**config.mk**
```make
export PLATFORM = asap7
export DESIGN_NAME = lfu_tracker
export DESIGN_NICKNAME = d
export VERILOG_FILES = /design/src/rtl/lfu_tracker.sv
export SDC_FILE = /design/constraint.sdc
export NUM_CORES = 1
export LEC_CHECK = 0
export ABC_AREA = 1
export BUFFER_PORTS_ARGS = -buffer_cell BUFx4_ASAP7_75t_R
export CAP_MARGIN = 30
export CORE_MARGIN = 1.5
export CORE_UTILIZATION = 25
export CORNER = BC
export CTS_BUF_LIST = BUFx8_ASAP7_75t_R
export DETAILED_ROUTE_END_ITERATION = 8
export SYNTH_ARGS = -nofsm -noshare
export SYNTH_HDL_FRONTEND = slang
export SYNTH_SLANG_ARGS = --single-unit
```
**constraint.sdc**
```tcl
# times in ps, capacitances in fF
create_clock -name clock -period 750 [get_ports clock]
set_input_delay 37.5 -clock clock [delete_from_list [all_inputs] [get_ports clock]]
set_output_delay 37.5 -clock clock [all_outputs]
set_load 10 [all_outputs]
```
**src/rtl/lfu_tracker.sv**
```systemverilog
// ============================================================================
// lfu_tracker
// ----------------------------------------------------------------------------
// Least-frequently-used tag tracker. Each request (tag) is looked up against a
// small fully-associative table; the tracker reports hit/miss and which entry
// was used. On a miss against a full table it evicts the entry with the
// lowest frequency count (ties go to the lowest index). Counters saturate.
//
// Optional feature (compile-time macro LFU_DECAY_EN):
//   defined     -> every tick pulse halves all frequency counters (aging).
//                  A tick that arrives while the tracker is busy is remembered
//                  in decay_pending and serviced as soon as it returns to IDLE.
//   not defined -> tick is ignored and counters only saturate.
//
// Ports:
//   clock           in   system clock
//   rst             in   synchronous, active-high reset
//   tick            in   one-cycle aging pulse
//   req_valid       in   access request present
//   req_ready       out  tracker can accept a request this cycle
//   req_tag         in   tag being accessed
//   resp_valid      out  one-cycle pulse, response fields valid
//   resp_hit        out  1 = tag was resident
//   resp_index      out  entry hit or filled
//   resp_evict      out  1 = a valid entry was replaced
//   resp_evict_tag  out  tag removed when resp_evict=1
//
// Timing: request accepted at the edge ending cycle T, lookup in T+1,
// resp_valid in T+2, req_ready again in T+3.
// ============================================================================
module lfu_tracker #(
    parameter int ENTRIES = 4,
    parameter int TAG_W   = 8,
    parameter int CNT_W   = 4,
    localparam int IDX_W  = $clog2(ENTRIES)
) (
    input  logic             clock,
    input  logic             rst,
    input  logic             tick,
    input  logic             req_valid,
    output logic             req_ready,
    input  logic [TAG_W-1:0] req_tag,
    output logic             resp_valid,
    output logic             resp_hit,
    output logic [IDX_W-1:0] resp_index,
    output logic             resp_evict,
    output logic [TAG_W-1:0] resp_evict_tag
);

    localparam logic [CNT_W-1:0] CNT_MAX = '1;
    localparam logic [CNT_W-1:0] CNT_ONE = {{(CNT_W-1){1'b0}}, 1'b1};

`ifdef LFU_DECAY_EN
    typedef enum logic [1:0] {IDLE, LOOKUP, RESP, DECAY} state_t;
`else
    typedef enum logic [1:0] {IDLE, LOOKUP, RESP} state_t;
`endif

    state_t state;
    state_t state_nxt;

    logic [TAG_W-1:0] lat_tag;

    // Table storage
    logic             ent_valid [ENTRIES];
    logic [TAG_W-1:0] ent_tag   [ENTRIES];
    logic [CNT_W-1:0] ent_cnt   [ENTRIES];

    // Lookup results (combinational, used only in LOOKUP)
    logic             hit_found;
    logic [IDX_W-1:0] hit_idx;
    logic             free_found;
    logic [IDX_W-1:0] free_idx;
    logic [IDX_W-1:0] victim_idx;
    logic [CNT_W-1:0] victim_cnt;

    logic accept;

`ifdef LFU_DECAY_EN
    logic decay_pending;
`else
    // tick has no function in this build; keep it visibly consumed.
    logic unused_tick;
    assign unused_tick = tick;
`endif

    // ------------------------------------------------------------------------
    // Handshake
    // ------------------------------------------------------------------------
`ifdef LFU_DECAY_EN
    assign req_ready = (state == IDLE) && !decay_pending && !tick;
`else
    assign req_ready = (state == IDLE);
`endif

    assign accept     = req_valid && req_ready;
    assign resp_valid = (state == RESP);

    // ------------------------------------------------------------------------
    // FSM state register
    // ------------------------------------------------------------------------
    // NOTE: sequential state uses non-blocking (<=) so every register samples
    // pre-edge values; combinational blocks use blocking (=).
    always_ff @(posedge clock) begin
        if (rst) begin
            state <= IDLE;
        end else begin
            state <= state_nxt;
        end
    end

    // ------------------------------------------------------------------------
    // FSM next state
    // ------------------------------------------------------------------------
    // NOTE: every variable written here gets a default first so no path
    // leaves it unassigned, which would otherwise infer a latch.
    always_comb begin
        state_nxt = state;
        case (state)
            IDLE: begin
`ifdef LFU_DECAY_EN
                if (tick || decay_pending) begin
                    state_nxt = DECAY;
                end else
`endif
                if (accept) begin
                    state_nxt = LOOKUP;
                end
            end
            LOOKUP:  state_nxt = RESP;
            RESP:    state_nxt = IDLE;
`ifdef LFU_DECAY_EN
            DECAY:   state_nxt = IDLE;
`endif
            default: state_nxt = IDLE;
        endcase
    end

`ifdef LFU_DECAY_EN
    // ------------------------------------------------------------------------
    // Pending aging request. A tick in IDLE goes straight to DECAY (and any
    // pending request is consumed there), so the flag only ever gets set by
    // ticks that arrive while the tracker is busy. Several such ticks collapse
    // into one decay.
    // ------------------------------------------------------------------------
    always_ff @(posedge clock) begin
        if (rst) begin
            decay_pending <= 1'b0;
        end else if (state == IDLE) begin
            decay_pending <= 1'b0;
        end else if (tick) begin
            decay_pending <= 1'b1;
        end
    end
`endif

    // ------------------------------------------------------------------------
    // Request tag latch
    // ------------------------------------------------------------------------
    always_ff @(posedge clock) begin
        if (rst) begin
            lat_tag <= '0;
        end else if (state == IDLE && accept) begin
            lat_tag <= req_tag;
        end
    end

    // ------------------------------------------------------------------------
    // Lookup: first matching valid entry, first invalid entry, and the
    // minimum-count entry. Scanning upward with strict comparisons keeps the
    // lowest index on duplicates and ties.
    // ------------------------------------------------------------------------
    always_comb begin
        hit_found  = 1'b0;
        hit_idx    = '0;
        free_found = 1'b0;
        free_idx   = '0;
        victim_idx = '0;
        victim_cnt = ent_cnt[0];
        for (int i = 0; i < ENTRIES; i++) begin
            if (!hit_found && ent_valid[i] && (ent_tag[i] == lat_tag)) begin
                hit_found = 1'b1;
                hit_idx   = IDX_W'(i);
            end
            if (!free_found && !ent_valid[i]) begin
                free_found = 1'b1;
                free_idx   = IDX_W'(i);
            end
            if (ent_cnt[i] < victim_cnt) begin
                victim_cnt = ent_cnt[i];
                victim_idx = IDX_W'(i);
            end
        end
    end

    // ------------------------------------------------------------------------
    // Table and response registers
    // ------------------------------------------------------------------------
    // NOTE: the table is a handful of flops, not a RAM, and reset must leave
    // it empty so that no stale tag can hit; hence every entry is reset.
    always_ff @(posedge clock) begin
        if (rst) begin
            for (int i = 0; i < ENTRIES; i++) begin
                ent_valid[i] <= 1'b0;
                ent_tag[i]   <= '0;
                ent_cnt[i]   <= '0;
            end
            resp_hit       <= 1'b0;
            resp_index     <= '0;
            resp_evict     <= 1'b0;
            resp_evict_tag <= '0;
        end else begin
            case (state)
                LOOKUP: begin
                    if (hit_found) begin
                        if (ent_cnt[hit_idx] != CNT_MAX) begin
                            ent_cnt[hit_idx] <= ent_cnt[hit_idx] + CNT_ONE;
                        end
                        resp_hit   <= 1'b1;
                        resp_index <= hit_idx;
                        resp_evict <= 1'b0;
                    end else if (free_found) begin
                        ent_valid[free_idx] <= 1'b1;
                        ent_tag[free_idx]   <= lat_tag;
                        ent_cnt[free_idx]   <= CNT_ONE;
                        resp_hit            <= 1'b0;
                        resp_index          <= free_idx;
                        resp_evict          <= 1'b0;
                    end else begin
                        ent_tag[victim_idx] <= lat_tag;
                        ent_cnt[victim_idx] <= CNT_ONE;
                        resp_hit            <= 1'b0;
                        resp_index          <= victim_idx;
                        resp_evict          <= 1'b1;
                        resp_evict_tag      <= ent_tag[victim_idx];
                    end
                end
`ifdef LFU_DECAY_EN
                DECAY: begin
                    // Aging touches counts only; valid bits and tags stay.
                    for (int i = 0; i < ENTRIES; i++) begin
                        ent_cnt[i] <= ent_cnt[i] >> 1;
                    end
                end
`endif
                default: ;
            endcase
        end
    end

endmodule
```
**asap7_excerpts/config.mk**
```make
# Some lines of asap7/config.mk
# The design's config.mk overrides what is set with ?=.
export DONT_USE_CELLS          = *x1p*_ASAP7* *xp*_ASAP7*
export DONT_USE_CELLS          += SDF* ICG*
export PLACE_DENSITY ?= 0.60
export MIN_ROUTING_LAYER       ?= M2
export MIN_CLK_ROUTING_LAYER   ?= M4
export MAX_ROUTING_LAYER       ?= M7
```
**asap7_excerpts/tech.lef**
```lef
# Some lines of asap7/lef/asap7_tech_1x_201209.lef
LAYER M1
  TYPE ROUTING ;
  DIRECTION VERTICAL ;
  PITCH 0.036 ;
  WIDTH 0.018 ;
END M1
LAYER M2
  TYPE ROUTING ;
  DIRECTION HORIZONTAL ;
  WIDTH 0.018 ;
  PITCH 0.045 0.036 ;
END M2
LAYER M3
  TYPE ROUTING ;
  DIRECTION VERTICAL ;
  PITCH 0.036 ;
  WIDTH 0.018 ;
END M3
LAYER M4
  TYPE ROUTING ;
  DIRECTION HORIZONTAL ;
  PITCH 0.048 ;
  WIDTH 0.024 ;
END M4
LAYER M5
  TYPE ROUTING ;
  DIRECTION VERTICAL ;
  PITCH 0.048 ;
  WIDTH 0.024 ;
END M5
LAYER M6
  TYPE ROUTING ;
  DIRECTION HORIZONTAL ;
  PITCH 0.064 ;
  WIDTH 0.032 ;
END M6
LAYER M7
  TYPE ROUTING ;
  DIRECTION VERTICAL ;
  PITCH 0.064 ;
  WIDTH 0.032 ;
  TYPE ROUTING ;
  DIRECTION VERTICAL ;
END M7
# Some lines of asap7/lef/asap7sc7p5t_28_R_1x_220121a.lef
SITE asap7sc7p5t
  CLASS CORE ;
  SIZE 0.054 BY 0.270 ;
END asap7sc7p5t
```
**asap7_excerpts/setRC.tcl**
```tcl
# Some lines of asap7/setRC.tcl
# kohm/um and fF/um, for estimates until the routed wires are extracted.
set_layer_rc -layer M2 -resistance 4.62311E-02 -capacitance 1.84542E-01
set_layer_rc -layer M3 -resistance 3.63251E-02 -capacitance 1.53955E-01
set_layer_rc -layer M4 -resistance 2.03083E-02 -capacitance 1.89434E-01
set_layer_rc -layer M5 -resistance 1.93005E-02 -capacitance 1.71593E-01
set_layer_rc -layer M6 -resistance 1.18619E-02 -capacitance 1.76146E-01
set_layer_rc -layer M7 -resistance 1.25311E-02 -capacitance 1.47030E-01
set_wire_rc -signal -resistance 3.23151E-02 -capacitance 1.73323E-01
set_wire_rc -clock -resistance 5.13971E-02 -capacitance 1.44549E-01
```
**asap7_excerpts/cells.lib**
```liberty
/* Excerpt of the cell library that the flow read, with its values unchanged. Cells: for some kinds
   of gate, the type with the most total area after synthesis of the first run. It also covers part
   of the worst setup path after layout of the first run. Some of that path's arcs have their delay
   table, in full. Further tables are examples, with their first few index points only. All files
   have the units and conditions of the first. Everything else is left out. */
/* asap7/lib/NLDM/asap7sc7p5t_AO_RVT_FF_nldm_211120.lib.gz */
library (asap7sc7p5t_AO_RVT_FF_nldm_211120) {
  delay_model : table_lookup;
  capacitive_load_unit (1,ff);
  leakage_power_unit : "1pW";
  time_unit : "1ps";
  voltage_unit : "1V";
  nom_temperature : 0;
  nom_voltage : 0.77;
  operating_conditions (PVT_0P77V_0C) {
    process : 1;
    temperature : 0;
    voltage : 0.77;
  }
  lu_table_template (delay_template_7x7_x1) {
    variable_1 : input_net_transition;
    variable_2 : total_output_net_capacitance;
  }
  cell (AOI21x1_ASAP7_75t_R) {
    area : 0.11664;
    leakage_power () {
      value : 80.7926;
    }
    pin (Y) {
      direction : output;
      function : "(!A1 * !B) + (!A2 * !B)";
      timing () {
        related_pin : "A1";
        timing_sense : negative_unate;
        timing_type : combinational;
        cell_fall (delay_template_7x7_x1) {
          index_1 ("5, 10, 20, 40, 80, 160, 320");
          index_2 ("0.36, 0.72, 1.44, 2.88, 5.76, 11.52, 23.04");
          values ( \
            "5.51302, 6.27538, 7.81533, 10.717, 16.4825, 28.006, 50.8797", \
            "6.77372, 7.69023, 9.24866, 12.1756, 17.986, 29.4438, 52.3248", \
            "8.44254, 9.59539, 11.6772, 15.1407, 21.0177, 32.4802, 55.4342", \
            "10.4824, 11.9973, 14.7353, 19.315, 26.7816, 38.7361, 61.7303", \
            "13.1093, 15.0136, 18.5546, 24.4104, 34.1951, 49.7309, 74.2689", \
            "16.2209, 18.8144, 23.2146, 30.9291, 43.7946, 63.9627, 95.6894", \
            "19.7663, 23.1971, 29.0165, 39.1292, 55.4806, 82.2676, 123.431" \
          );
        }
      }
    }
    pin (A1) {
      direction : input;
      capacitance : 1.23979;
      rise_capacitance : 1.22328;
      fall_capacitance : 1.23979;
    }
    pin (A2) {
      direction : input;
      capacitance : 1.08977;
      rise_capacitance : 1.08884;
      fall_capacitance : 1.08977;
    }
    pin (B) {
      direction : input;
      capacitance : 1.24162;
      rise_capacitance : 1.24162;
      fall_capacitance : 1.23913;
    }
  }
}
/* asap7/lib/NLDM/asap7sc7p5t_INVBUF_RVT_FF_nldm_220122.lib.gz */
library (asap7sc7p5t_INVBUF_RVT_FF_nldm_211120) {
  lu_table_template (delay_template_7x7_x1) {
    variable_1 : input_net_transition;
    variable_2 : total_output_net_capacitance;
  }
  cell (INVx2_ASAP7_75t_R) {
    area : 0.05832;
    pin (Y) {
      direction : output;
      function : "!A";
      timing () {
        related_pin : "A";
        timing_sense : negative_unate;
        timing_type : combinational;
        cell_fall (delay_template_7x7_x1) {
          index_1 ("5, 10, 20, 40, 80, 160, 320");
          index_2 ("1.44, 2.88, 5.76, 11.52, 23.04, 46.08, 92.16");
          values ( \
            "4.47426, 6.20442, 9.5891, 16.3103, 29.6125, 56.3383, 109.688", \
            "5.5889, 7.70026, 11.1566, 17.8942, 31.1912, 57.9566, 111.218", \
            "7.02784, 9.84565, 14.151, 21.0103, 34.3626, 60.9401, 114.352", \
            "8.81972, 12.6278, 18.3764, 26.9845, 40.8532, 67.3162, 120.692", \
            "10.8972, 15.9492, 23.5895, 35.3561, 52.8341, 80.2448, 133.61", \
            "13.0908, 19.7824, 30.0078, 45.5245, 69.041, 104.484, 160.105", \
            "14.6247, 23.7224, 37.5652, 58.4144, 90.0868, 136.842, 207.862" \
          );
        }
      }
    }
    pin (A) {
      direction : input;
      capacitance : 1.32045;
      rise_capacitance : 1.31949;
      fall_capacitance : 1.32045;
    }
  }
}
/* asap7/lib/NLDM/asap7sc7p5t_OA_RVT_FF_nldm_211120.lib.gz */
library (asap7sc7p5t_OA_RVT_FF_nldm_211120) {
  lu_table_template (delay_template_7x7_x1) {
    variable_1 : input_net_transition;
    variable_2 : total_output_net_capacitance;
  }
  cell (OAI21x1_ASAP7_75t_R) {
    area : 0.11664;
    leakage_power () {
      value : 91.5746;
    }
    pin (Y) {
      direction : output;
      function : "(!A1 * !A2) + (!B)";
      timing () {
        related_pin : "A1";
        timing_sense : negative_unate;
        timing_type : combinational;
        cell_rise (delay_template_7x7_x1) {
          index_1 ("5, 10, 20, 40, 80, 160, 320");
          index_2 ("0.72, 1.44, 2.88, 5.76, 11.52, 23.04, 46.08");
          values ( \
            "7.6241, 9.54004, 13.247, 20.5936, 35.1885, 64.3767, 122.719", \
            "9.12952, 11.0154, 14.7337, 22.0504, 36.7651, 65.9289, 124.215", \
            "11.6419, 13.9745, 17.9575, 25.3339, 39.8842, 68.9281, 127.262", \
            "15.0582, 18.0923, 23.2044, 31.831, 46.4458, 75.3441, 133.735", \
            "19.9028, 23.8258, 30.5066, 41.588, 58.9753, 88.3953, 146.111", \
            "27.3357, 32.2726, 40.6349, 55.1452, 78.124, 113.971, 172.629", \
            "39.0794, 45.3435, 56.0742, 74.0835, 104.022, 150.002, 223.298" \
          );
        }
      }
    }
    pin (A1) {
      direction : input;
      capacitance : 1.23921;
      rise_capacitance : 1.23921;
      fall_capacitance : 1.22492;
    }
    pin (A2) {
      direction : input;
      capacitance : 1.07892;
      rise_capacitance : 1.07761;
      fall_capacitance : 1.07892;
    }
    pin (B) {
      direction : input;
      capacitance : 1.37889;
      rise_capacitance : 1.37827;
      fall_capacitance : 1.37889;
    }
  }
}
/* asap7/lib/NLDM/asap7sc7p5t_SIMPLE_RVT_FF_nldm_211120.lib.gz */
library (asap7sc7p5t_SIMPLE_RVT_FF_nldm_250407) {
  cell (NAND2x1_ASAP7_75t_R) {
    area : 0.08748;
    cell_leakage_power : 73.0228;
    leakage_power () {
      value : 73.0228;
    }
    pin (Y) {
      direction : output;
      function : "(!A) + (!B)";
    }
    pin (A) {
      direction : input;
      capacitance : 1.07898;
      rise_capacitance : 1.07898;
      fall_capacitance : 1.04531;
    }
    pin (B) {
      direction : input;
      capacitance : 1.08055;
      rise_capacitance : 1.07894;
      fall_capacitance : 1.08055;
    }
  }
  cell (NOR2x1_ASAP7_75t_R) {
    area : 0.08748;
    cell_leakage_power : 45.8729;
    leakage_power () {
      value : 45.8729;
    }
    pin (Y) {
      direction : output;
      function : "(!A * !B)";
    }
    pin (A) {
      direction : input;
      capacitance : 1.08944;
      rise_capacitance : 1.05275;
      fall_capacitance : 1.08944;
    }
    pin (B) {
      direction : input;
      capacitance : 1.10419;
      rise_capacitance : 1.10419;
      fall_capacitance : 1.10223;
    }
  }
}
/* asap7/lib/NLDM/asap7sc7p5t_SEQ_RVT_FF_nldm_220123.lib */
library (asap7sc7p5t_SEQ_RVT_FF_nldm_220123) {
  power_lut_template (passive_power_template_7x1) {
    variable_1 : input_transition_time;
  }
  cell (DFFHQNx1_ASAP7_75t_R) {
    area : 0.2916;
    leakage_power () {
      value : 150.698;
    }
    pin (QN) {
      direction : output;
      function : "IQN";
    }
    pin (CLK) {
      direction : input;
      capacitance : 0.52201;
      rise_capacitance : 0.517449;
      fall_capacitance : 0.52201;
      internal_power () {
        when : "(!D * !QN)";
        fall_power (passive_power_template_7x1) {
          index_1 ("5, 10, 20");
          values ( \
            "0.729938, 0.724046, 0.718802" \
          );
        }
      }
    }
    pin (D) {
      direction : input;
      capacitance : 0.62135;
      rise_capacitance : 0.62135;
      fall_capacitance : 0.619256;
    }
    ff (IQN,IQNN) {
      clocked_on : "CLK";
      next_state : "!D";
    }
  }
}
```
* After elaboration in Yosys (flattened, before gate mapping)
Memory sizes are Yosys's and may differ from the RTL's. A register that Yosys moved wholly into a read port is not among the register bits. Index checks and enable logic that the tools add are counted.
Cells by class: $add $sub $neg 1, order comparisons 3, equality and inequality tests 8, muxes and demuxes 59, bitwise operators 2, reductions and logical operators 28
Operators by type and width (count):
- 1-bit two-way mux | 36
- 8-bit equality test | 4
- 2-bit two-way mux | 15
- 4-bit two-way mux | 5
- 8-bit two-way mux | 2
- 8-bit OR reduction | 2
- 1-bit logical AND | 12
- 4-bit < comparator | 3
- 4-bit OR reduction | 3
- 1-bit zero test | 8
- 4-bit by 1-bit adder with 4-bit output, second input constant | 1
- 4-bit inequality test, second input constant | 1
- 2-bit one-hot mux with 2 select lines | 1
- 3-bit AND reduction | 1
- 2-bit by 1-bit equality test with 1-bit output, second input constant | 1
- 2-bit equality test, second input constant | 1
- 2-bit zero test | 1
- 2-bit by 1-bit inequality test with 1-bit output, second input constant | 1
- 1-bit NOT | 2
- 1-bit OR reduction | 1
Storage, ports and cells: register bits after elaboration 14, RAM bits 52, bits of input ports 12, output and inout bits 14, memories kept 3
Memory list:
- ent_tag | words 4, bits a word 8, read ports 5, clocked after Yosys merged registers in 1, write ports 4, RTL line 66 | logic [TAG_W-1:0] ent_tag [ENTRIES];
- ent_cnt | words 4, bits a word 4, read ports 5, clocked after Yosys merged registers in 0, write ports 4, RTL line 67 | logic [CNT_W-1:0] ent_cnt [ENTRIES];
- ent_valid | words 4, bits a word 1, read ports 4, clocked after Yosys merged registers in 0, write ports 4, RTL line 65 | logic ent_valid [ENTRIES];

* Depth between registers and ports, before layout
Gate-level depths: netlist of the first run. An unclocked memory read counts as a cell.
depth in word-level cells 27, depth in mapped cells 19, mapped depth without buffers 18

* Least setup slack after synthesis of the first run
Ideal clock, no wire load.
path type register -> register, from memory ent_cnt[1][3], to memory ent_tag[0][0], library setup time 12.1 ps, arrival time 341.6 ps, required time 737.9 ps, path slack 396.3 ps, stages on the path, launching flop included 17, buffers on the path 0, period minus slack after synthesis 353.7 ps, cell sequence DFFHQNx1 INVx2 NAND2x2 NAND2x1 AOI21x1 OAI21x1 AOI21x1 AOI21x1 INVx2 AOI21x1 NOR2x2 INVx4 NAND3x2 AOI21x1 NAND2x2 NAND2x2 OAI22x1
RTL lines (RTL line):
- start: declaration | 67
- end: declaration | 66

* Cells and area after synthesis of the first run, for the excerpt's cell types
Cells by type:
- DFFHQNx1 | count 74, total area 21.578 sq um
- OAI21x1 | count 64, total area 7.465 sq um
- AOI21x1 | count 46, total area 5.365 sq um
- NAND2x1 | count 58, total area 5.074 sq um
- NOR2x1 | count 45, total area 3.937 sq um
- INVx2 | count 5, total area 0.292 sq um
- other types (33) | count 323, total area 34.001 sq um
- all cells | count 615, total area 77.711 sq um

* Cell delays on the worst setup path of the routed design of the first run
Extracted parasitics: loads include the wires, and delays are computed at the effective capacitance, not at the whole load.
Launch: path type register -> register, clock arrival at the launching flip-flop 41.2 ps
Arc by arc:
- DFFHQNx1 | arc CLK->QN, edge in and out rise->rise, input wire delay 0.0 ps, input transition 12.6 ps, load capacitance 6.02 fF, cell delay 54.3 ps, output arrival 95.4 ps
- INVx2 | arc A->Y, edge in and out rise->fall, input wire delay 0.1 ps, input transition 44.5 ps, load capacitance 6.94 fF, cell delay 20.5 ps, output arrival 116.0 ps
- OR2x2 | arc B->Y, edge in and out fall->fall, input wire delay 1.0 ps, input transition 27.9 ps, load capacitance 0.69 fF, cell delay 21.3 ps, output arrival 138.3 ps
- AND4x1 | arc A->Y, edge in and out fall->fall, input wire delay 0.0 ps, input transition 6.6 ps, load capacitance 1.44 fF, cell delay 12.7 ps, output arrival 151.1 ps
- NAND3x1 | arc B->Y, edge in and out fall->rise, input wire delay 0.1 ps, input transition 9.9 ps, load capacitance 21.65 fF, cell delay 63.4 ps, output arrival 214.6 ps
- INVx1 | arc A->Y, edge in and out rise->fall, input wire delay 6.8 ps, input transition 148.9 ps, load capacitance 9.31 fF, cell delay 58.0 ps, output arrival 279.4 ps
- OAI21x1 | arc A1->Y, edge in and out fall->rise, input wire delay 0.9 ps, input transition 82.8 ps, load capacitance 1.33 fF, cell delay 23.5 ps, output arrival 303.7 ps
- AOI21x1 | arc A1->Y, edge in and out rise->fall, input wire delay 0.1 ps, input transition 27.2 ps, load capacitance 1.17 fF, cell delay 11.9 ps, output arrival 315.7 ps
- NOR2x1 | arc B->Y, edge in and out fall->rise, input wire delay 0.1 ps, input transition 19.6 ps, load capacitance 2.31 fF, cell delay 14.4 ps, output arrival 330.2 ps
- NOR2x1 | arc A->Y, edge in and out rise->fall, input wire delay 0.3 ps, input transition 19.6 ps, load capacitance 4.10 fF, cell delay 19.5 ps, output arrival 349.9 ps
- AOI21x1 | arc A1->Y, edge in and out fall->rise, input wire delay 0.5 ps, input transition 26.8 ps, load capacitance 4.92 fF, cell delay 22.7 ps, output arrival 373.1 ps
- NAND2x2 | arc B->Y, edge in and out rise->fall, input wire delay 0.2 ps, input transition 35.1 ps, load capacitance 6.63 fF, cell delay 17.6 ps, output arrival 391.0 ps
- OAI21x1 | arc A2->Y, edge in and out fall->rise, input wire delay 0.6 ps, input transition 39.5 ps, load capacitance 21.70 fF, cell delay 65.7 ps, output arrival 457.3 ps
- NOR2x2 | arc B->Y, edge in and out rise->fall, input wire delay 4.6 ps, input transition 139.6 ps, load capacitance 4.72 fF, cell delay 28.5 ps, output arrival 490.4 ps
- NAND2x1 | arc B->Y, edge in and out fall->rise, input wire delay 0.4 ps, input transition 37.8 ps, load capacitance 1.45 fF, cell delay 16.5 ps, output arrival 507.3 ps
- OAI21x1 | arc B->Y, edge in and out rise->fall, input wire delay 0.1 ps, input transition 21.2 ps, load capacitance 0.69 fF, cell delay 9.7 ps, output arrival 517.1 ps
At the end point: arrival time 517.2 ps, required time 788.8 ps, path slack 271.6 ps

==> results by stage, run 1 <==
Outcome:
- The flow ran to the end, and the final reports show no timing, DRC or antenna violations.

Synth:
- Counting every instance in the synthesized netlist gives 615.
- After synthesis, the most frequently instantiated cells are DFFHQNx1, INVx1, OAI21x1.
- After synthesis, the cell types taking the most area are DFFHQNx1, OAI21x1, AOI21x1, NAND2x1, NAND3x1.
- The synthesized design devotes to its leading area cell type 27.8% of total area.
- After synthesis, the share of flip-flops with an asynchronous set or reset is 0%.
- The total standard cell area after synthesis is 77.7 sq um.
- The fraction of the mapped netlist area in adder cells is 0.338%.
- Synthesis inferred 74 register bits.
- The xor and xnor fraction of the mapped netlist area is 5.59%.
- In this run the mean area of a mapped cell was 0.126 sq um.
- After Yosys synthesis, and, or, nand and nor cells account for 26.5% of the synthesized area.
- Summing the sequential cell areas from Yosys gives 27.8% of the chip area.
- The count of warnings emitted by yosys is 1.
- The cell type with the highest aggregate area in the netlist is DFFHQNx1.
- The largest family of logic cells by synthesized area is compound AO/OA/AOI/OAI gates.
- The net count after synthesis is 627.
- The dominant register cell in the synthesized netlist is DFFHQNx1.
- Summing the areas of all compound-gate instances in the mapped netlist gives 31.9% of the synthesized area.
- The count of unique library cells instantiated by Yosys is 39.

Min path:
- The path class of the lowest-slack min-delay path is in -> reg.
- The worst min-delay path startpoint is req_valid.

Global routing:
- The pin count of the biggest net entering global routing is 24.
- The wire length of the first global-routing pass is 2.45 mm.
- The number of global-route vias before repair came to 4733.
- Global routing used 4.48% of the available tracks.
- Summed over all layers, the global routing overflow is 0.

Floorplanning:
- The horizontal die dimension is 20.6 um.
- The floorplan step set the die height to 20.6 um.
- In this run the standard cell core region covers 304 sq um.
- The floorplan has 64 rows.
- The die covers 426 sq um.
- The number of top-level pins is 26.
- For this configuration, the core starts out at a cell density of 25.5%.

Clocking:
- CTS built an H-tree with a depth of 3.
- The post-CTS setup-driven buffer insertion count is 0.
- After clock tree synthesis, the clock-pin slew on the worst setup and hold paths is 13 ps.
- Clock tree synthesis found a total of 74 sinks.
- The number of hold buffers added after cts is 0.
- The TritonCTS clock tree is built.
- Gates resized during post-CTS repair numbered 0.
- In this run, CTS created clock tree buffers numbering 9.
- The root buffer cell is BUFx8.
- The maximum count of clock buffers along a single path is 2.
- The clock reaches the later pin of the worst-skew pair after 42 ps.

Cells and area:
- Relative to the synthesized area, the layout overhead comes to 8.31%.
- The post-route netlist has 22.9% of its cells at a drive strength greater than 1.
- The diode insertion count for antenna repair is 0.
- The core occupancy in the finished layout is 27.7%.
- The post-layout net count is 644.

Critical path:
- The number of cells on the critical path is 15.
- The nature of the critical path endpoint is a flip-flop.
- Counting cells, the worst reg-to-reg path comes to 15.
- The slowest stage of the critical path belongs to the cell OAI21x1.
- Traced cell by cell, the critical path runs through INVx2, OR2x2, AND4x1, NAND3x1, INVx1, OAI21x1, AOI21x1, NOR2x1, NOR2x1, AOI21x1, NAND2x2, OAI21x1, NOR2x2, NAND2x1, OAI21x1.
- The end of the worst register-to-register path is ent_cnt[2][1].
- The origin of the critical flop-to-flop path is lat_tag[2].
- The cell that appears most often on the critical path is OAI21x1.
- The reg2reg setup slack is 272 ps.
- The beginning of the critical path is lat_tag[2].
- The largest stage delay on the critical path is 66 ps.
- The worst-path maximum fanout is 16.
- Data on the critical path is required at its endpoint by 789 ps.
- The end point of the critical path is ent_cnt[2][1].
- The critical path data arrival time is 517 ps.
- The nature of the critical path startpoint is a flip-flop.
- The cell family contributing the most delay on the critical path is simple AND/OR/NAND/NOR gates.
- The path type of the worst setup path is reg -> reg.
- The count of buffer and inverter cells on the critical path is 2.

Placement:
- Buffers placed on the I/O ports in this run total 24.
- The half-perimeter wire length after detailed placement is 1.25 mm.
- The global placer's final weighted congestion is 0.545.
- The minimum setup slack after placement is 267 ps.

Timing:
- For the final routed database, the setup TNS stands at 0 ps.
- The final critical path time including I/O delays and setup is 478 ps.
- The achievable frequency is 2.09 GHz.
- The number of hold violations in the final report came to 0.
- Setup repair after global routing left no endpoint under its margin.
- The max-slew violation total from the final report came to 0.
- Across all setup checks in the final design, the least slack found is 272 ps.
- The final critical-path share of the clock period is 63.8%.
- On the final layout, the worst clock skew is 3.29 ps.
- The tightest hold path in the finished design has a slack of 12.8 ps.
- The count of endpoints failing setup in the final report is 0.
- The measured slew at the worst slew-check pin is 181 ps.
- The relative max-transition margin is 43.6%.

Drt:
- For this block, wires on M2 add up to 710 um.
- The first detailed-routing pass took 4 iterations.
- Dividing the detail-routed wire length by the instance count gives 2.02 um.
- For this block, the routed nets add up to 1.55 mm of wire.
- The number of design-rule violations left by the first detailed-router iteration is 69.
- In the routed design, unresolved DRC markers number 0.
- The remaining antenna violation count is 0.
- The sum of M3 wire segment lengths after detailed routing is 735 um.
- Dividing the detail-routed via count by the number of cells gives 6.72.
- The wire length on M4 is 70 um.
- Summing over every cut layer, the via total after detailed routing is 5140.

Pwr:
- Overall power consumption after layout is estimated at 0.000339 W.
- The static leakage power is 54.7 nW.
- Dividing total power by cell area gives a power density of 4030 nW/um^2.
- The maximum vdd drop is 1.42 mV.

Job:
- The number of maximum-capacitance constraint violations is 0.
## how the worst min path moves through the flow
| stage | endpoint | cells after the start |
|---|---|---|
| floorplan | ent_tag[1][2] | 1 |
| global placement | ent_tag[2][0] | 1 |
| detailed placement | ent_tag[2][0] | 1 |
| CTS | state[0] | 2 |
| global route | state[0] | 2 |
| finish | state[0] | 2 |
## cells in the final DEF (no fill, tap or decap), drive strengths merged, types with 4 or more instances in the layout
cell,instances
AND2,19
AND3,13
AO21,36
AO22,7
AOI21,46
AOI22,5
BUF,35
DFFHQN,74
INV,91
NAND2,70
NAND3,28
NOR2,50
NOR3,5
OA21,24
OAI21,64
OAI22,27
OR2,4
XNOR2,18
XOR2,9
## layout make-up
type,count,area [sq um]
clock inverter,5,0.365
fill,1371,220
tap,128,3.73
inverter,86,4.14
multi-input combinational,437,50.0
timing repair buffer,24,2.45
clock buffer,11,1.92
sequential,74,21.6
## logic make-up (layout without fill, tap and decap cells)
logic type / Yosys count / after routing
xor+xnor: 27 / 27
fa+ha+maj: 2 / 2
flops: 74 / 74
buf+inv: 104 / 126
simple gates: 193 / 193
compound gates: 215 / 215
## registers in the layout, summed over array words and instances (netlist names)
| signal | count |
|---|---|
| ent_cnt | 16 |
| ent_tag | 32 |
| ent_valid | 4 |
| lat_tag | 8 |
| resp_evict | 1 |
| resp_evict_tag | 8 |
| resp_hit | 1 |
| resp_index | 2 |
| state | 2 |
## stage by stage
stage | std cells | area [sq um]
after floorplan | 615 | 77.7
after global placement | 749 | 81.9
after detailed placement | 749 | 81.9
after CTS | 765 | 84.2
after global routing | 765 | 84.2
final | 765 | 84.2
## power by group
part / total (W) / internal [W] / switching [W]
Combinational: 0.0000540 / 0.0000210 / 0.0000330
Sequential: 0.000158 / 0.000154 / 0.00000471
Clock: 0.000127 / 0.0000694 / 0.0000576
Total: 0.000339 / 0.000244 / 0.0000953
## layer usage
metal / track usage [%] / share of wire (%)
M3: 8.69 / 47
M6: 0 / 0.065
M4: 0.911 / 4.5
M7: 0 / 0
M2: 10.9 / 46
M5: 1.26 / 2.0
(Power assumes the default switching activity.)
==> run 2: changes to the inputs <==
clock period = 455 ps   (was 750 ps; I/O delays follow)
==> results by stage, run 2 (synthesis gave the netlist of run 1 again) <==
Clocking:
- The total of cells resized after clock tree synthesis is 0 (unchanged).
- The maximum count of clock buffers along a single path is 2 (unchanged).
- The root buffer cell is BUFx8 (unchanged).
- The number of sinks driven by the clock tree is 74 (unchanged).
- The maximum level of the CTS H-tree was 3 (unchanged).
- The total clock buffers created by CTS is 9 (unchanged).
- The insertion delay to the later sink of the worst-skew pair is 42 ps (about the same).
- The TritonCTS clock tree was built (unchanged).
- The register clock-pin slew on the reported worst setup and hold paths came to 14 ps (was 13 ps).

Cells and area:
- The register name with the most flops is ent_tag (unchanged).
- The area added between synthesis and finish was 9.93% (was 8.31%).
- The diode insertion count for antenna repair came to 0 (unchanged).
- The number of flip-flops under the largest register name was 32 (unchanged).
- The fraction of final layout cells sized beyond drive strength 1 is 25.2% (was 22.9%).
- The core occupancy in the finished layout is 28.1% (was 27.7%).
- Highest-count cells in the layout ignoring fill and taps: INVx1, DFFHQNx1, OAI21x1 (unchanged).
- Biggest registers after layout: ent_tag: 32 flops, ent_cnt: 16 flops (unchanged).
- The post-layout net count came to 662 (was 644).
- The fill cell instance count of the final layout came to 1388 (was 1371).

Global routing:
- The global routing M2 resource utilization is 11.3% (was 10.9%).
- The wire length of the first global-routing pass is 2.51 mm (was 2.45 mm).
- The overall track demand over capacity in global routing came to 4.57% (was 4.48%).
- The pin count of the biggest net entering global routing is 23 (was 24).
- The overflow left after global routing was 0 (unchanged).
- The number of global-route vias before repair was 4857 (was 4733).
- The busiest metal layer after global routing is M2 (unchanged).
- The M4 global-route usage is 0.911% (unchanged).
- The global-route M3 utilization is 8.95% (was 8.69%).

Critical path:
- The worst-path maximum fanout is 9 (was 16).
- The worst endpoint required time is 483 ps (was 789 ps).
- The end of the worst register-to-register path was ent_cnt[1][2] (was ent_cnt[2][1]).
- The nature of the critical path startpoint is a flip-flop (unchanged).
- The origin of the critical flop-to-flop path is lat_tag[5] (was lat_tag[2]).
- The reg2reg setup slack is 45 ps (was 272 ps).
- The path type of the worst setup path is reg -> reg (unchanged).
- The critical path data arrival time was 439 ps (was 517 ps).
- The nature of the critical path endpoint is a flip-flop (unchanged).
- Ordered list of cells on the worst path: XOR2x2, NOR2x1, NAND2x1, NOR2x1, NAND2x1, OAI21x1, BUFx3, NAND3x1, AOI21x1, NOR2x1, NOR2x1, AOI21x1, NAND2x2, OAI21x1, BUFx3, NAND3x1, OAI21x1 (was INVx2, OR2x2, AND4x1, NAND3x1, INVx1, OAI21x1, AOI21x1, NOR2x1, NOR2x1, AOI21x1, NAND2x2, OAI21x1, NOR2x2, NAND2x1, OAI21x1).
- The largest stage delay on the critical path was 55 ps (was 66 ps).
- The cell with the most instances on the worst path is NOR2x1 (was OAI21x1).
- The cell with the biggest individual delay on the critical path is DFFHQNx1 (was OAI21x1).
- The number of cells traversed by the worst register-to-register path is 17 (was 15).

Drt:
- The total via count in the routed design is 5158 (was 5140).
- The average detailed-routed wire length per instance came to 2.01 um (was 2.02 um).
- The number of design-rule violations left by the first detailed-router iteration is 86 (was 69).
- The number of iterations in the first detailed-routing pass was 3 (was 4).
- The detailed-route DRC error count came to 0 (unchanged).
- The sum of M3 wire segment lengths after detailed routing is 757 um (was 735 um).
- The sum of routed wire segments on M2 came to 721 um (was 710 um).
- The number of vias per cell is 6.60 (was 6.72).
- The detailed-route wire length is 1.57 mm (was 1.55 mm).
- The remaining antenna violation count is 0 (unchanged).
- The wire length on M4 came to 67 um (was 70 um).

Pwr:
- The power density over cell area is 6440 nW/um^2 (was 4030 nW/um^2).
- The maximum vdd drop was 2.10 mV (was 1.42 mV).
- The static leakage power is 56.0 nW (was 54.7 nW).
- The post-route total power was 0.000550 W (was 0.000339 W).

Placement:
- The number of input and output port buffers inserted is 24 (unchanged).
- The global placer's final weighted congestion is 0.557 (was 0.545).
- The half-perimeter wire length after detailed placement is 1.27 mm (was 1.25 mm).

Timing:
- The relative max-transition margin is 72.6% (was 43.6%).
- The measured slew at the worst slew-check pin is 87.7 ps (was 181 ps).
- The accumulated negative setup slack was 0 ps (unchanged).
- The final critical path time including I/O delays and setup is 410 ps (was 478 ps).
- The max-slew violation total from the final report is 0 (unchanged).
- The achievable frequency is 2.44 GHz (was 2.09 GHz).
- The final critical-path share of the clock period is 90.2% (was 63.8%).
- Setup repair after global routing missed its margin: no (unchanged).
- The number of hold violations in the final report was 0 (unchanged).
- The worst clock skew is 3.38 ps (was 3.29 ps).
- The count of endpoints failing setup in the final report is 0 (unchanged).

Min path:
- The capture endpoint of the worst hold path was ent_valid[1] (was state[0]).
- The count of cells along the worst hold path is 2 (unchanged).
- The worst min-delay path startpoint is rst (was req_valid).
- The path class of the lowest-slack min-delay path is in -> reg (unchanged).

Floorplanning:
- The vertical die dimension is 20.6 um (unchanged).
- The die area is 426 sq um (unchanged).
- The row count is 64 (unchanged).
- The starting density of the core came to 25.5% (unchanged).
- The horizontal die dimension was 20.6 um (unchanged).
- The number of top-level pins is 26 (unchanged).
- The core footprint came to 304 sq um (unchanged).

Job:
- The number of maximum-capacitance constraint violations is 0 (unchanged).

Outcome:
- Outcome: finished, final reports clean (unchanged).
run 2: cell count changes in the layout (fill, tap and decap cells not counted):
cell / before / now
INVx1: 76 / 74
BUFx3: 0 / 9
BUFx2: 0 / 9
INVx3: 5 / 6
INVx2: 5 / 6
BUFx8: 11 / 9
INVx6: 1 / 2
run 2: cell type report:
cell class | count | area [sq um] | area share, %
inverter | 86 | 4.14 | 4.85
timing repair buffer | 42 | 3.89 | 4.56
tap | 128 | 3.73 | 4.37
clock buffer | 9 | 1.57 | 1.84
sequential | 74 | 21.6 | 25.3
clock inverter | 6 | 0.525 | 0.614
multi-input combinational | 437 | 50.0 | 58.5
run 2: what timing repair did:
| action | 4_1_cts | 5_1_grt |
|---|---|---|
| endpoints found under the hold margin | 9 | 0 |
| setup buffers | 0 | 0 |
| hold buffers | 9 | 0 |
run 2: power breakdown:
part	switching, W	internal (W)
logic	0.0000550	0.0000364
clock network	0.000100	0.0000977
registers	0.00000780	0.000253
run 2: per-stage QoR:
| stage | instances | hold slack (ps) | setup WS [ps] | instance area (sq um) |
|---|---|---|---|---|
| 4_1_cts | 782 | 4.10 | 48.7 | 85.4 |
| 6_report | 782 | 5.10 | 44.8 | 85.4 |
| 2_1_floorplan | 615 | 23.3 | 101 | 77.7 |
| 5_1_grt | 782 | 4.90 | 32.0 | 85.4 |
| 3_5_place_dp | 758 | 37.8 | 50.7 | 82.7 |
| 3_3_place_gp | 758 | 37.3 | 50.8 | 82.7 |
run 2: critical path: cells and delay by family, from the launching register on:
| kind | cells | cell delay [ps] |
|---|---|---|
| AND/OR/NAND/NOR | 9 | 130 |
| AO/OA/AOI/OAI | 5 | 103 |
| buffers and inverters | 2 | 64 |
| flip-flops | 1 | 55 |
| XOR/XNOR | 1 | 33 |
run 2: worst max path at each step:
stage / slack, ps / cells after the start / startpoint / end
global route: 32 / 16 / lat_tag[2] / ent_cnt[1][2]
CTS: 49 / 17 / lat_tag[5] / ent_cnt[0][3]
detailed placement: 51 / 16 / ent_cnt[1][2] / ent_tag[3][5]
finish: 45 / 17 / lat_tag[5] / ent_cnt[1][2]
global placement: 51 / 17 / lat_tag[5] / ent_cnt[3][2]
floorplan: 101 / 16 / ent_cnt[1][3] / ent_tag[0][0]
run 2: metal layers:
metal / part of all wire, % / up-vias
M4: 4.3 / 18
M6: 0 / 0
M7: 0 / -
M5: 1.4 / 0
M3: 48 / 135
M1: - / 2127
M2: 46 / 2878
==> run 3: changes to the inputs <==
ABC_AREA = not set   (was 1)
CTS_BUF_LIST = BUFx4_ASAP7_75t_R BUFx8_ASAP7_75t_R   (was BUFx8_ASAP7_75t_R)
==> results by stage, run 3 <==
Outcome:
- Outcome: finished, final reports clean (unchanged).

Cells and area:
- The most common library cell in the layout ignoring fill and taps is DFFHQNx1.
- The core occupancy in the finished layout was 27.6% (was 28.1%).
- The diode insertion count for antenna repair was 0 (unchanged).
- The number of flip-flops under the largest register name was 32 (unchanged).
- Biggest registers after layout: ent_tag: 32 flops, ent_cnt: 16 flops (unchanged).
- The register name with the most flops is ent_tag (unchanged).
- The post-layout net count was 562 (was 662).
- Highest-count cells in the layout ignoring fill and taps: DFFHQNx1, AO21x1, INVx1, NOR2x1, AND3x1 (was INVx1, DFFHQNx1, OAI21x1).
- The area added between synthesis and finish is 8.48% (was 9.93%).
- The fraction of final layout cells sized beyond drive strength 1 is 32.4% (was 25.2%).
- The count of placed standard cells in the final layout, fillers left out was 677 (was 782).

Global routing:
- The overall track demand over capacity in global routing is 4.60% (was 4.57%).
- The number of global-route vias before repair is 4361 (was 4857).
- The pin count of the biggest net entering global routing came to 44 (was 23).
- The wire length of the first global-routing pass came to 2.30 mm (was 2.51 mm).
- The overflow left after global routing is 0 (unchanged).

Synth:
- The cell type with the highest aggregate area in the netlist is DFFHQNx1 (unchanged).
- Most instantiated cells after synthesis: DFFHQNx1, AO21x1, INVx1, NOR2x1, AND3x1 (was DFFHQNx1, INVx1, OAI21x1).
- The average cell area after synthesis is 0.130 sq um (was 0.126 sq um).
- The async set-or-reset flop fraction in the synthesized netlist is 0% (unchanged).
- The portion of the post-synthesis area used by sequential elements is 31.0% (was 27.8%).
- The net count after synthesis is 546 (was 627).
- The number of register bits inferred by synthesis is 74 (unchanged).
- The dominant register cell in the synthesized netlist is DFFHQNx1 (unchanged).
- The proportion of netlist area held by the largest area contributor was 31.0% (was 27.8%).
- The count of unique library cells instantiated by Yosys is 43 (was 39).
- The count of mapped cells out of synthesis is 534 (was 615).
- Leading post-synthesis cells by cell area: DFFHQNx1, AO21x1, XOR2x2, NOR2x1, AND3x1 (was DFFHQNx1, OAI21x1, AOI21x1, NAND2x1, NAND3x1).
- The dominant cell by count in the synthesized netlist is DFFHQNx1.
- The total standard cell area after synthesis is 69.7 sq um (was 77.7 sq um).
- The count of warnings emitted by yosys is 1 (unchanged).

Floorplanning:
- The core footprint was 274 sq um (was 304 sq um).
- The starting density of the core was 25.4% (was 25.5%).
- The vertical die dimension was 19.7 um (was 20.6 um).
- The number of top-level pins is 26 (unchanged).
- The die area came to 388 sq um (was 426 sq um).
- The horizontal die dimension came to 19.7 um (was 20.6 um).
- The row count came to 61 (was 64).

Critical path:
- The reg2reg setup slack is 52 ps (was 45 ps).
- The cell type group with the largest total delay on the critical path is simple AND/OR/NAND/NOR gates (unchanged).
- The critical path data arrival time came to 448 ps (was 439 ps).
- The number of cells traversed by the worst register-to-register path is 12 (was 17).
- The worst-path maximum fanout is 15 (was 9).
- The end of the worst register-to-register path is ent_cnt[3][1] (was ent_cnt[1][2]).
- The cell with the biggest individual delay on the critical path is DFFHQNx1 (unchanged).
- The path type of the worst setup path is reg -> reg (unchanged).
- The nature of the critical path startpoint is a flip-flop (unchanged).
- The nature of the critical path endpoint was a flip-flop (unchanged).
- Ordered list of cells on the worst path: XOR2x2, OR4x1, OR3x1, BUFx3, AND4x1, AND2x2, NAND2x1, OA211x2, AO31x2, AO21x2, OR3x1, AO21x2 (was XOR2x2, NOR2x1, NAND2x1, NOR2x1, NAND2x1, OAI21x1, BUFx3, NAND3x1, AOI21x1, NOR2x1, NOR2x1, AOI21x1, NAND2x2, OAI21x1, BUFx3, NAND3x1, OAI21x1).
- The largest stage delay on the critical path is 62 ps (was 55 ps).
- The origin of the critical flop-to-flop path is lat_tag[1] (was lat_tag[5]).
- The count of buffer and inverter cells on the critical path is 1 (was 2).
- The worst endpoint required time is 501 ps (was 483 ps).

Drt:
- The number of iterations in the first detailed-routing pass is 4 (was 3).
- The total via count in the routed design was 4927 (was 5158).
- The detailed-route wire length was 1.48 mm (was 1.57 mm).
- The number of vias per cell came to 7.28 (was 6.60).
- The number of design-rule violations left by the first detailed-router iteration is 221 (was 86).
- The average detailed-routed wire length per instance came to 2.18 um (was 2.01 um).
- The detailed-route DRC error count is 0 (unchanged).
- The remaining antenna violation count came to 0 (unchanged).

Placement:
- The cell count after placement is 651 (was 758).
- The global placer's final weighted congestion is 0.525 (was 0.557).
- The number of input and output port buffers inserted was 24 (unchanged).
- The half-perimeter wire length after detailed placement was 1.11 mm (was 1.27 mm).
- The minimum setup slack after placement came to 57.7 ps (was 50.7 ps).

Timing:
- The max-slew violation total from the final report is 0 (unchanged).
- The number of hold violations in the final report is 0 (unchanged).
- The measured slew at the worst slew-check pin is 111 ps (was 87.7 ps).
- The relative max-transition margin is 65.4% (was 72.6%).
- The final critical path time including I/O delays and setup is 403 ps (was 410 ps).
- Setup repair after global routing missed its margin: no (unchanged).
- The count of endpoints failing setup in the final report is 0 (unchanged).
- The worst clock skew came to 4.21 ps (was 3.38 ps).
- The achievable frequency is 2.48 GHz (was 2.44 GHz).
- The slack of the critical path is 52.4 ps (was 44.8 ps).
- The final critical-path share of the clock period is 88.5% (was 90.2%).
- The accumulated negative setup slack is 0 ps (unchanged).

Clocking:
- The register clock-pin slew on the reported worst setup and hold paths is 19 ps (was 14 ps).
- The insertion delay to the later sink of the worst-skew pair is 49 ps (was 42 ps).
- The total of cells resized after clock tree synthesis is 0 (unchanged).
- The maximum count of clock buffers along a single path came to 2 (unchanged).
- The maximum level of the CTS H-tree is 3 (unchanged).
- The TritonCTS clock tree is built (unchanged).
- The number of sinks driven by the clock tree is 74 (unchanged).
- The root buffer cell is BUFx4 (was BUFx8).
- The total clock buffers created by CTS came to 9 (unchanged).

Pwr:
- The power density over cell area is 6910 nW/um^2 (was 6440 nW/um^2).
- The maximum vdd drop is 1.78 mV (was 2.10 mV).
- The static leakage power is 49.4 nW (was 56.0 nW).

Min path:
- The count of cells along the worst hold path is 3 (was 2).
- The path class of the lowest-slack min-delay path is in -> reg (unchanged).
- The worst min-delay path startpoint is req_tag[6] (was rst).
- The capture endpoint of the worst hold path is lat_tag[6] (was ent_valid[1]).

Job:
- The number of maximum-capacitance constraint violations was 0 (unchanged).
run 3: changes by cell type in the layout (fill, tap and decap cells not counted), moves of 18 or more:
cell,delta
OAI21x1,-58
AO21x1,+19
NAND3x1,-26
XOR2x2,+18
INVx1,-38
OAI22x1,-26
AND3x1,+22
OA211x2,+20
NAND2x1,-27
AOI21x1,-33
run 3: worst max-delay path by stage:
stage	startpoint	end	slack, ps	cells past startpoint
2_1_floorplan	lat_tag[2]	ent_cnt[3][3]	101	13
3_3_place_gp	lat_tag[1]	ent_cnt[3][3]	58	12
3_5_place_dp	lat_tag[1]	ent_cnt[3][3]	58	12
4_1_cts	lat_tag[1]	ent_cnt[3][3]	56	12
5_1_grt	lat_tag[1]	ent_cnt[3][3]	44	12
6_report	lat_tag[1]	ent_cnt[3][1]	52	12
run 3: worst min-delay path: stages:
cell and delay, ps:
BUFx2 10, BUFx4 17, OA211x2 21
run 3: cell families after synthesis:
group / synth area share [%]
adders and majority gates: 0.377
AOI/OAI and AO/OA: 28.1
buffers and inverters: 6.47
and+or+nand+nor: 26.2
DFF: 31.0
xor gates and xnor gates: 7.89
run 3: report_power, final:
part | switching [W] | total [W] | internal (W)
sequential | 0.0000131 | 0.000269 | 0.000255
clock | 0.0000972 | 0.000167 | 0.0000700
combinational | 0.0000418 | 0.0000864 | 0.0000446
total | 0.000152 | 0.000522 | 0.000370
run 3: stage by stage:
step	area (sq um)	hold slack, ps	power, W
after global placement	73.2	36.4	0.000362
final	75.6	9.58	0.000522
after floorplan	69.7	22.8	0.000356
after global routing	75.6	6.70	0.000537
after CTS	75.6	7.65	0.000526
after detailed placement	73.2	36.7	0.000362
run 3: area by class of cell:
class	count	area, sq um
fillers	1208	198
multi-input cells	390	43.6
flip-flops and latches	74	21.6
repair buffers	39	3.62
well taps	122	3.56
inverters	36	1.57
clock buffers	11	1.20
clock inverters	5	0.467
run 3: routing by layer:
| layer | track usage [%] | wire (um) | vias up |
|---|---|---|---|
| M7 | 0 | 0 | - |
| M6 | 0 | 0 | 0 |
| M5 | 1.15 | 22 | 0 |
| M4 | 1.06 | 98 | 15 |
| M3 | 8.46 | 670 | 209 |
| M2 | 11.8 | 688 | 2764 |
| M1 | - | - | 1939 |
run 3: repair_timing:
item	4_1_cts	5_1_grt
hold endpoints to repair	9	0
setup buffers	0	0
hold buffers	10	0
